$ cat src/rtl/core_pkg.sv
// Shared pipeline types for the 5-stage core: forwarding selects, stage tags
// and the helpers the hazard logic uses to pick an operand source.
package core_pkg;

  localparam int REG_AW = 5;

  typedef enum logic [1:0] {
    FWD_REG = 2'b00,
    FWD_WB  = 2'b01,
    FWD_MEM = 2'b10
  } fwd_sel_e;

  typedef struct packed {
    logic              valid;
    logic [REG_AW-1:0] rd;
    logic [REG_AW-1:0] rs1;
    logic [REG_AW-1:0] rs2;
    logic              regwrite;
    logic              isload;
  } stage_tag_t;

  // x0 is hardwired to zero, so a write to it must never be forwarded.
  function automatic logic can_forward(input logic              valid,
                                       input logic              regwrite,
                                       input logic [REG_AW-1:0] rd,
                                       input logic [REG_AW-1:0] src);
    return valid && regwrite && (rd != '0) && (rd == src);
  endfunction

  function automatic fwd_sel_e fwd_select(input logic m_hit, input logic w_hit);
    if (m_hit) return FWD_MEM;
    if (w_hit) return FWD_WB;
    return FWD_REG;
  endfunction

endpackage

$ cat src/rtl/hazard_stage_tracker.sv
// Shadow copy of the E/M/W stage tags; holds while memory is busy and takes a
// bubble into E when the decode instruction is squashed.
module hazard_stage_tracker
  import core_pkg::*;
(
  input  logic       clock,
  input  logic       reset,
  input  logic       hold,
  input  logic       bubble,
  input  stage_tag_t d_tag,
  output stage_tag_t e_tag,
  output stage_tag_t m_tag,
  output stage_tag_t w_tag
);

  always_ff @(posedge clock) begin
    if (reset) begin
      e_tag <= '0;
      m_tag <= '0;
      w_tag <= '0;
    end else if (!hold) begin
      if (bubble) e_tag <= '0;
      else        e_tag <= d_tag;
      m_tag <= e_tag;
      w_tag <= m_tag;
    end
  end

endmodule

$ cat src/rtl/hazard_scheduler.sv
// Hazard controller for the F/D/E/M/W core: stall/flush priority, operand
// forwarding selects, stall-cycle counter and a sticky memory-timeout flag.
module hazard_scheduler #(
  parameter int REG_AW      = 5,
  parameter int CNT_W       = 32,
  parameter int MEM_TIMEOUT = 255
) (
  input  logic              iClk,
  input  logic              iRst,
  input  logic              iIdValid,
  input  logic [REG_AW-1:0] iIdRs1,
  input  logic [REG_AW-1:0] iIdRs2,
  input  logic              iIdUsesRs1,
  input  logic              iIdUsesRs2,
  input  logic [REG_AW-1:0] iIdRd,
  input  logic              iIdRegWrite,
  input  logic              iIdIsLoad,
  input  logic              iExPCSrc,
  input  logic              iMemBusy,
  output logic              oStallF,
  output logic              oStallD,
  output logic              oStallE,
  output logic              oStallM,
  output logic              oFlushD,
  output logic              oFlushE,
  output logic [1:0]        oFwdA,
  output logic [1:0]        oFwdB,
  output logic [CNT_W-1:0]  oStallCount,
  output logic              oMemTimeout
);
  import core_pkg::*;

  localparam int TW = $clog2(MEM_TIMEOUT + 1);

  stage_tag_t    d_tag, e_tag, m_tag, w_tag;
  logic          load_use;
  logic [TW-1:0] busy_run, busy_next;
  logic          unused_tag_bits;

  always_comb begin
    d_tag          = '0;
    d_tag.valid    = iIdValid;
    d_tag.rd       = iIdRd;
    d_tag.rs1      = iIdRs1;
    d_tag.rs2      = iIdRs2;
    d_tag.regwrite = iIdRegWrite;
    d_tag.isload   = iIdIsLoad;
  end

  hazard_stage_tracker u_tracker (
    .clock  (iClk),
    .reset  (iRst),
    .hold   (iMemBusy),
    .bubble (oFlushE),
    .d_tag  (d_tag),
    .e_tag  (e_tag),
    .m_tag  (m_tag),
    .w_tag  (w_tag)
  );

  // Some tag fields only ride along to later stages and are never inspected here.
  assign unused_tag_bits = ^{e_tag, m_tag, w_tag};

  assign load_use = e_tag.valid && e_tag.isload && (e_tag.rd != '0) &&
                    ((iIdUsesRs1 && (iIdRs1 == e_tag.rd)) ||
                     (iIdUsesRs2 && (iIdRs2 == e_tag.rd)));

  // Reset masks everything; a memory freeze defers branch and load-use handling.
  always_comb begin
    oStallF = 1'b0;
    oStallD = 1'b0;
    oStallE = 1'b0;
    oStallM = 1'b0;
    oFlushD = 1'b0;
    oFlushE = 1'b0;
    oFwdA   = FWD_REG;
    oFwdB   = FWD_REG;
    if (!iRst) begin
      if (iMemBusy) begin
        oStallF = 1'b1;
        oStallD = 1'b1;
        oStallE = 1'b1;
        oStallM = 1'b1;
      end else if (iExPCSrc) begin
        oFlushD = 1'b1;
        oFlushE = 1'b1;
      end else if (load_use) begin
        oStallF = 1'b1;
        oStallD = 1'b1;
        oFlushE = 1'b1;
      end
      oFwdA = fwd_select(can_forward(m_tag.valid, m_tag.regwrite, m_tag.rd, e_tag.rs1),
                         can_forward(w_tag.valid, w_tag.regwrite, w_tag.rd, e_tag.rs1));
      oFwdB = fwd_select(can_forward(m_tag.valid, m_tag.regwrite, m_tag.rd, e_tag.rs2),
                         can_forward(w_tag.valid, w_tag.regwrite, w_tag.rd, e_tag.rs2));
    end
  end

  assign busy_next = (busy_run == TW'(MEM_TIMEOUT)) ? busy_run : busy_run + TW'(1);

  always_ff @(posedge iClk) begin
    if (iRst) begin
      oStallCount <= '0;
      busy_run    <= '0;
      oMemTimeout <= 1'b0;
    end else begin
      if (oStallF && (oStallCount != '1)) oStallCount <= oStallCount + CNT_W'(1);
      if (iMemBusy) begin
        busy_run <= busy_next;
        if (busy_next == TW'(MEM_TIMEOUT)) oMemTimeout <= 1'b1;
      end else begin
        busy_run <= '0;
      end
    end
  end

endmodule

$ cat config.mk
export PLATFORM = asap7
export DESIGN_NAME = hazard_scheduler
export DESIGN_NICKNAME = d
export VERILOG_FILES = /design/src/rtl/core_pkg.sv /design/src/rtl/hazard_stage_tracker.sv /design/src/rtl/hazard_scheduler.sv
export SDC_FILE = /design/constraint.sdc
export NUM_CORES = 1
export LEC_CHECK = 0
export BUFFER_PORTS_ARGS = -buffer_cell BUFx4_ASAP7_75t_R
export CAP_MARGIN = 20
export CORE_AREA = 1 1 13 13.2
export CORNER = BC
export DETAILED_ROUTE_END_ITERATION = 16
export DIE_AREA = 0 0 14 14.2
export GPL_TIMING_DRIVEN = 0
export PLACE_DENSITY = 0.73
export SLEW_MARGIN = 25
export SYNTH_ARGS = -nofsm -noshare
export SYNTH_HDL_FRONTEND = slang
export SYNTH_HIERARCHICAL = 1
export SYNTH_MINIMUM_KEEP_SIZE = 0
export SYNTH_SLANG_ARGS = --single-unit
$ cat constraint.sdc
# times in ps, capacitances in fF
create_clock -name iClk -period 270 [get_ports iClk]
set_clock_uncertainty 20 [all_clocks]
set_input_delay 40.5 -clock iClk [delete_from_list [all_inputs] [get_ports iClk]]
set_output_delay 40.5 -clock iClk [all_outputs]
set_load 5 [all_outputs]
==> results of run 1 <==
worst min path at each step:
stage | startpoint | endpoint | slack, ps | cells past startpoint
detailed placement | oMemTimeout | oMemTimeout | 17 | 1
global route | iIdRd[0] | u_tracker/e_tag[12] | 0.1 | 3
global placement | oMemTimeout | oMemTimeout | 17 | 1
floorplan | iRst | u_tracker/e_tag[16] | 15 | 1
finish | iIdRegWrite | u_tracker/e_tag[1] | 3 | 3
CTS | iIdRd[3] | u_tracker/e_tag[15] | 0.6 | 3
sequential cells by signal, indices dropped and copies added, names as in the netlist:
| name | cells |
|---|---|
| u_tracker/w_tag | 7 |
| u_tracker/e_tag | 18 |
| u_tracker/m_tag | 7 |
| busy_run | 8 |
| oStallCount | 32 |
| oMemTimeout | 1 |
layer usage:
metal | track usage | vias to the layer above | part of all wire
M1 | - | 1812 | -
M2 | 0.1656 | 2414 | 0.39
M3 | 0.1673 | 259 | 0.50
M4 | 0.03288 | 26 | 0.093
M5 | 0.01698 | 0 | 0.017
M6 | 0 | 0 | 0
M7 | 0 | - | 0
layout make-up:
type                    count  share of cell area
multi-input cells         278              0.4083
well taps                  88             0.03432
inverters                  78             0.04934
plain buffers              31             0.04251
clock buffers              14             0.02906
clock inverters             2            0.001950
flip-flops and latches     73              0.2849
repair buffers            111              0.1496
power breakdown:
part	internal (W)	total [W]	switching, W
clock network	0.000216	0.000369	0.000153
logic	0.0000907	0.000159	0.0000685
registers	0.000420	0.000426	0.00000652
total	0.000726	0.000954	0.000228
critical path, delay by kind of cell, from the launching register on:
kind / cells / cell delay, ps
flops: 1 / 39
simple gates: 3 / 55
compound gates: 1 / 26
buf+inv: 5 / 57
xor+xnor: 1 / 23
placed cells by master, fill, tap and decap left out, types with 2 or more instances in the layout:
master    instances
AND4x1            8
BUFx6f           23
OA21x2           13
BUFx3            37
BUFx2            23
OA211x2          30
OR4x1            19
NAND2x1          22
AO32x1           17
OR2x2             4
NOR2x1           17
AND2x2           21
OR5x1             9
AOI21x1          10
AOI211x1          2
XOR2x2           10
XNOR2x2          21
OR4x2             2
BUFx24            2
OR3x1            20
OR2x4             3
DFFHQNx1         72
INVx1            61
AND3x1           13
BUFx4            69
AO21x1           14
INVx2            15
OAI21x1          12
INVx3             4
metrics by stage:
stage	cells	setup TNS [ps]	hold WS, ps	area (um2)
final	675	-128.6	2.540	74.77
after CTS	665	-113.5	0.6416	73.57
after global placement	615	-869.7	16.61	67.39
after global routing	675	-327.9	0.1150	74.77
after detailed placement	615	-885.7	16.60	67.39
after floorplan	461	-220.6	15.23	58.09
timing repair:
action | CTS | global route
pin swaps | 20 | 30
setup endpoints to repair | 39 | 37
setup buffers | 31 | 8
hold buffers | 2 | 3
endpoints found under the hold margin | 1 | 3
gates resized for setup | 38 | 15
gates cloned | 2 | 1
==> out/qor.yml, run 1 <==
status:
  status: "finished with violations"
  violations: "setup timing"
synthesis:
  syn_nets: 485
  netlist_instances: 461
  yosysWarnings: 33
  syn_avg_cell_area_um2: 0.1257
  syn_area_um2: 57.94
sta:
  fin_crit_sh: 1.151
  setup_viol: 22
  hold_viol: 0
  max_slew_margin: 0.8349
  fmax_ghz: 3.218
  period_needed_ps: 310.7
  drv_slew: 0
  worst_pin_slew_ps: 52.83
  rsz0062_at_grt: "true"
  worst_slack_ps: -40.71
placement:
  pre_cts_slack_ps: -57.77
  dp_hpwl_um: 916.3
  gp_congestion: 0.5354
  portBuffers: 66
cells_and_area:
  fill_cells: 718
  areaGrowthSynthToFinish_pct: 29.04
  ff_latch_area_um2: 21.30
  diodes: 0
  final_nets: 606
  final_util: 0.5274
  multi_input_area_um2: 30.53
  drive_gt1_frac: 0.4906
die:
  rows: 44
  chipHeight_um: 14.20
  coreArea_um2: 141.8
  start_util: 0.4087
  die_w_um: 14
  dieArea_um2: 198.8
  io_pins: 67
routing:
  wl_m2_um: 482
  wl_m4_um: 115
  via_count: 4511
  dr.pass1.iters: 4
  viasPerCell: 6.683
  first_iter_violations: 62
  wirelength_um: 1243
  drc: 0
  wl_m3_um: 624
  ant_nets: 0
  wl_per_cell_um: 1.841
run:
  maxCapViolCount: 0
power:
  ir_drop_v: 0.004702
  power.density_nw_per_um2: 12760
  finalPower_w: 0.0009538
  p_leak_nw: 53.39
worst_setup_path:
  required_ps: 210
  path_class: "reg2out"
  worst_r2r_path_depth: 7
  crit_top_cell: "BUFx6f"
  reg2reg_from: "oStallCount[2]"
  cp_max_fo: 5
  critPathMaxStageDelay_ps: 39
  reg2reg_slack_ps: -8
  cp-start-kind: "register"
  timing.rr.end: "oStallCount[24]"
  cp_cell_sequence: "INVx2 -> XNOR2x2 -> AND4x1 -> AND3x1 -> OA211x2 -> NOR2x2 -> BUFx6f -> INVx3 -> BUFx3 -> BUFx6f"
  arrival_ps: 250
  critPathLaunch: "u_tracker/e_tag[14]"
  setup.worst_path.end_class: "output port"
  slowest_stage: "DFFHQNx1"
  crit_end: "oStallF"
global_routing:
  grt.total_usage: 0.07910
  grt_pass1_vias: 4326
  grt_pass1_wl_um: 1999
  grt_overflow: 0
  grt_start_max_net_pins: 13
cts:
  clk_latency_ps: 48
  cts.path.max_buffers: 2
  clk_pin_slew_ps: 18
  cts_buffers: 9
  h-tree-depth: 3
  cts_root_buf: "BUFx4"
  cts_tree: "done"
  cts_sinks: 73
worst_hold_path:
  hp-class: "in2reg"
(Power assumes the default switching activity.)
==> run 2: changes to the inputs <==
--- a/config.mk
+++ b/config.mk
@@ -7,12 +7,11 @@
 export LEC_CHECK = 0
 export BUFFER_PORTS_ARGS = -buffer_cell BUFx4_ASAP7_75t_R
 export CAP_MARGIN = 20
-export CORE_AREA = 1 1 13 13.2
+export CORE_AREA = 1 1 14.4 14.6
 export CORNER = BC
 export DETAILED_ROUTE_END_ITERATION = 16
-export DIE_AREA = 0 0 14 14.2
+export DIE_AREA = 0 0 15.4 15.6
 export GPL_TIMING_DRIVEN = 0
-export PLACE_DENSITY = 0.73
 export SLEW_MARGIN = 25
 export SYNTH_ARGS = -nofsm -noshare
 export SYNTH_HDL_FRONTEND = slang
==> run 2 against run 1 <==
Compared with the run above: the flow still finishes with violations (setup timing); first-iteration DRC count up 140%; fmax barely moved; clock-buffer cell count is 2 lower; sequential share of layout area is 0.14 points lower; wire length grew 0.16%; sequential cell count stayed put; critical path depth stayed put; power decreased by 3.5%; largest cell class unchanged; largest power group unchanged; highest routed layer unchanged.
==> out/qor.yml, run 2 (synthesis results as in run 1) <==
power:
  p_switching_w: 0.0002387
  ir_drop_v: 0.002866
  p_leak_nw: 53.69
  clockPowerShare: 0.366
  seqPwrFrac: 0.462
  p_comb_frac: 0.172
  switching_share: 0.2592
  power.internal_w: 0.0006821
  power.density_nw_per_um2: 12240
cts:
  cts_root_buf: "BUFx4"
  h-tree-depth: 3
  clk_pin_slew_ps: 20
  cts_sinks: 73
  cts_buffers: 9
  cts.path.max_buffers: 2
  cts_tree: "done"
  clk_latency_ps: 49
worst_setup_path:
  setup.worst_path.end_class: "output port"
  cp_max_fo: 4
  arrival_ps: 250
  cp-start-kind: "register"
  path_class: "reg2out"
  required_ps: 210
global_routing:
  grt_start_max_net_pins: 14
  grt_overflow: 0
  grtUsagem4: 0.02190
  m2_usage: 0.1439
  use_m3: 0.1233
  top_usage_layer: "M2"
  grt_pass1_wl_um: 1963
  grt.total_usage: 0.06290
  grt_pass1_vias: 4135
cells_and_area:
  diodes: 0
  regMostFlops: "oStallCount"
  final_common_cell: "DFFHQNx1"
  final_cells: 695
  top_regs: "oStallCount (32), u_tracker/e_tag (18), busy_run (8)"
  drive_gt1_frac: 0.5042
  final_nets: 614
  final_cell_mix: "70 x DFFHQNx1, 69 x BUFx4, 61 x INVx1, 45 x BUFx3, 30 x OA211x2"
  areaGrowthSynthToFinish_pct: 29.87
  largest_register_ff_count: 32
worst_hold_path:
  hp-class: "in2reg"
placement:
  pre_cts_slack_ps: -61.09
  dp_hpwl_um: 925.8
  dp.cells: 627
  gp_congestion: 0.5781
  portBuffers: 66
die:
  start_util: 0.3218
  coreArea_um2: 180.1
  rows: 50
  chipHeight_um: 15.60
  dieArea_um2: 240.2
  die_w_um: 15.40
  io_pins: 67
sta:
  max_slew_margin: 0.8437
  hold_viol: 0
  worst_slack_ps: -40.73
  fin_crit_sh: 1.151
  rsz0062_at_grt: "true"
  worst_pin_slew_ps: 50.01
  fmax_ghz: 3.218
  setup_viol: 8
  period_needed_ps: 310.7
  drv_slew: 0
routing:
  ant_nets: 0
  wirelength_um: 1245
  first_iter_violations: 150
  via_count: 4486
  viasPerCell: 6.455
  wl_per_cell_um: 1.791
  dr.pass1.iters: 4
  drc: 0
run:
  maxCapViolCount: 0
status:
  violations: "setup timing"
  status: "finished with violations"
## run 2: cell types whose count changed in the layout (fill, tap and decap cells not counted), moves of 2 or more
cell / change
DFFHQNx1: -2
BUFx4f: +2
BUFx3: +8
BUFx2: +3
DFFHQNx2: +2
BUFx6f: -5
## run 2: critical path: stages (launching register included)
cell,delay [ps]
DFFHQNx1,41
INVx2,10
BUFx3,15
OR5x1,31
AND3x1,15
OA211x2,32
NOR2x2,11
BUFx6f,14
INVx3,4
BUFx3,12
BUFx6f,13
## run 2: what timing repair did
action,4_1_cts,5_1_grt
gates resized for setup,37,11
pin swaps,17,6
hold endpoints to repair,2,7
gates cloned,1,0
setup buffers,30,13
setup endpoints to repair,39,32
hold buffers,3,7
## run 2: area by class of cell
| cell class | instances | area (um2) |
|---|---|---|
| Clock buffer | 12 | 1.706 |
| Clock inverter | 4 | 0.3645 |
| Inverter | 78 | 3.689 |
| Timing Repair Buffer | 120 | 11.66 |
| Tap cell | 100 | 2.916 |
| Fill cell | 900 | 104.8 |
| Buffer | 31 | 3.149 |
| Multi-Input combinational cell | 277 | 30.43 |
| Sequential cell | 73 | 21.33 |
## run 2: power by group through the flow
stage	Sequential [W]	Clock (W)	Combinational, W
detailed placement	0.000441	0	0.000138
global route	0.000426	0.000350	0.000165
global placement	0.000441	0	0.000137
floorplan	0.000441	0	0.000108
CTS	0.000426	0.000337	0.000154
finish	0.000425	0.000337	0.000159
## run 2: metal layers
layer,vias up,wire (um)
M1,1826,-
M2,2381,532
M3,242,586
M4,37,99
M5,0,25
M6,0,0
M7,-,0
## run 2: path summary, 6_finish.rpt
kind                       start  depth (start not counted)  slack, ps                  end
min reg2reg          oMemTimeout                          1         16          oMemTimeout
max          u_tracker/e_tag[13]                         10        -41              oStallF
min                    iIdRs1[4]                          3          3  u_tracker/e_tag[11]
max reg2reg  u_tracker/e_tag[13]                         10         -6      oStallCount[31]
## run 2: per-stage QoR
stage	hold slack [ps]	power, W	TNS (ps)	instance area [um2]	util
final	2.578	0.0009209	-105.0	75.25	0.4179
after global routing	0.01131	0.0009406	-177.0	75.25	0.4179
after CTS	0.1842	0.0009173	-119.1	73.47	0.4080
after detailed placement	16.82	0.0005788	-923.6	67.74	0.3762
after global placement	16.84	0.0005782	-923.0	67.74	0.3762
after floorplan	15.23	0.0005490	-220.6	58.09	-
==> run 3: changes to the inputs <==
--- a/config.mk
+++ b/config.mk
@@ -18,3 +18,4 @@
 export SYNTH_HIERARCHICAL = 1
 export SYNTH_MINIMUM_KEEP_SIZE = 0
 export SYNTH_SLANG_ARGS = --single-unit
+export TNS_END_PERCENT = 20
==> run 3 against run 2 <==
Compared with the run above: the run still ends with setup timing unresolved; hold slack better by 0.20 ps; sequential share of layout area is 0.38 points lower; sequential power hardly changed; critical path depth stayed put; highest routed layer unchanged.
==> out/qor.yml, run 3 (synthesis results as in run 1) <==
sta:
  worst_pin_slew_ps: 54.50
  rsz0062_at_grt: "true"
  max_slew_margin: 0.8297
  fmax_ghz: 3.182
  setup_viol: 16
  drv_slew: 0
  period_needed_ps: 314.3
  fin_crit_sh: 1.164
  hold_viol: 0
  worst_slack_ps: -44.25
worst_setup_path:
  required_ps: 210
  cp-start-kind: "register"
  reg2reg_from: "u_tracker/e_tag[13]"
  crit_end: "oStallF"
  critPathMaxStageDelay_ps: 40
  reg2reg_slack_ps: -11
  worst_r2r_path_depth: 11
  slowest_stage: "DFFHQNx1"
  timing.rr.end: "oStallCount[31]"
  setup.worst_path.end_class: "output port"
  arrival_ps: 254
  critPathLaunch: "u_tracker/e_tag[13]"
  cp_cell_sequence: "INVx2 -> XNOR2x2 -> AND4x1 -> AND3x1 -> OA211x2 -> NOR2x2 -> BUFx6f -> INVx3 -> BUFx3 -> BUFx6f"
  path_class: "reg2out"
  cp_max_fo: 5
  crit_top_cell: "BUFx6f"
die:
  chipHeight_um: 15.60
  coreArea_um2: 180.1
  start_util: 0.3218
  dieArea_um2: 240.2
  rows: 50
  io_pins: 67
  die_w_um: 15.40
power:
  p_switching_w: 0.0002478
  power.density_nw_per_um2: 12170
  finalPower_w: 0.0009281
  p_leak_nw: 54.69
  ir_drop_v: 0.003110
  seqPwrFrac: 0.458
  switching_share: 0.2670
  power.internal_w: 0.0006802
  p_comb_frac: 0.175
  clockPowerShare: 0.367
routing:
  via_count: 4492
  wl_per_cell_um: 1.848
  wl_m2_um: 540
  wl_m4_um: 93
  ant_nets: 0
  wirelength_um: 1290
  dr.pass1.iters: 4
  wl_m3_um: 635
  drc: 0
  first_iter_violations: 148
  viasPerCell: 6.436
cts:
  h-tree-depth: 3
  cts_sinks: 73
  cts_buffers: 9
  cts_root_buf: "BUFx4"
  cts.path.max_buffers: 2
  clk_latency_ps: 48
  clk_pin_slew_ps: 20
  cts_tree: "done"
cells_and_area:
  top_regs: "oStallCount (32), u_tracker/e_tag (18), busy_run (8)"
  areaGrowthSynthToFinish_pct: 31.66
  drive_gt1_frac: 0.5067
  regMostFlops: "oStallCount"
  final_nets: 617
  largest_register_ff_count: 32
  final_cell_mix: "70 x DFFHQNx1, 69 x BUFx4, 62 x INVx1, 42 x BUFx3, 30 x OA211x2"
  diodes: 0
  final_common_cell: "DFFHQNx1"
global_routing:
  grt_start_max_net_pins: 15
  grt_pass1_vias: 4251
  grt_pass1_wl_um: 2038
  grt_overflow: 0
  grt.total_usage: 0.06475
status:
  violations: "setup timing"
  status: "finished with violations"
run:
  maxCapViolCount: 0
placement:
  pre_cts_slack_ps: -60.13
  dp_hpwl_um: 941.4
  portBuffers: 66
  gp_congestion: 0.5793
worst_hold_path:
  hp-class: "in2reg"
run 3: per-stage QoR:
stage          hold slack, ps  area [um2]  TNS, ps  instances  utilization
3_3_place_gp            16.87       67.72   -972.9        627       0.3761
5_1_grt                0.1156       76.28   -317.4        698       0.4236
6_report                2.783       76.28   -152.8        698       0.4236
3_5_place_dp            16.83       67.72   -969.0        627       0.3761
4_1_cts              0.005558       72.58   -207.7        664       0.4031
2_1_floorplan           15.23       58.07   -266.0        461            -
run 3: metal layers:
| metal | share of wire | vias up | GRT usage |
|---|---|---|---|
| M1 | - | 1834 | - |
| M2 | 0.42 | 2429 | 0.1481 |
| M3 | 0.49 | 198 | 0.1305 |
| M4 | 0.072 | 31 | 0.02254 |
| M5 | 0.016 | 0 | 0.01272 |
| M6 | 0 | 0 | 0 |
| M7 | 0 | - | 0 |
run 3: what timing repair did:
item	CTS	global route
resized for setup	32	25
endpoints found under the hold margin	4	7
endpoints found under the setup margin	39	37
hold buffers	5	7
cloned	2	2
pin swaps	12	34
setup buffers	15	26
run 3: worst min-delay path by stage:
stage | start | to | slack (ps) | cells after the start
floorplan | iRst | u_tracker/e_tag[16] | 15 | 1
detailed placement | oMemTimeout | oMemTimeout | 17 | 1
global route | iIdRs2[4] | u_tracker/e_tag[6] | 0.1 | 3
global placement | oMemTimeout | oMemTimeout | 17 | 1
CTS | iIdIsLoad | u_tracker/e_tag[0] | 0.006 | 3
finish | iIdRs2[4] | u_tracker/e_tag[6] | 3 | 3
run 3: worst max-delay path: cells and delay by family, from the launching register on:
| kind | cells | cell delay (ps) |
|---|---|---|
| DFF | 1 | 40 |
| and+or+nand+nor | 3 | 54 |
| AOI/OAI and AO/OA | 1 | 26 |
| buffers and inverters | 5 | 58 |
| xor gates and xnor gates | 1 | 23 |
run 3: power groups by stage:
stage          combinational, W  sequential (W)  clock (W)
5_1_grt                0.000168        0.000425   0.000356
3_5_place_dp           0.000138        0.000441          0
4_1_cts                0.000148        0.000425   0.000343
6_report               0.000162        0.000425   0.000341
2_1_floorplan          0.000108        0.000441          0
3_3_place_gp           0.000137        0.000441          0
run 3: cell type report:
type                            count  area, um2
Fill cell                         928      103.8
Buffer                             31      3.412
Sequential cell                    73      21.33
Multi-Input combinational cell    278      30.71
Clock inverter                      5     0.7144
Timing Repair Buffer              122      11.94
Clock buffer                       11      1.589
Tap cell                          100      2.916
Inverter                           78      3.674
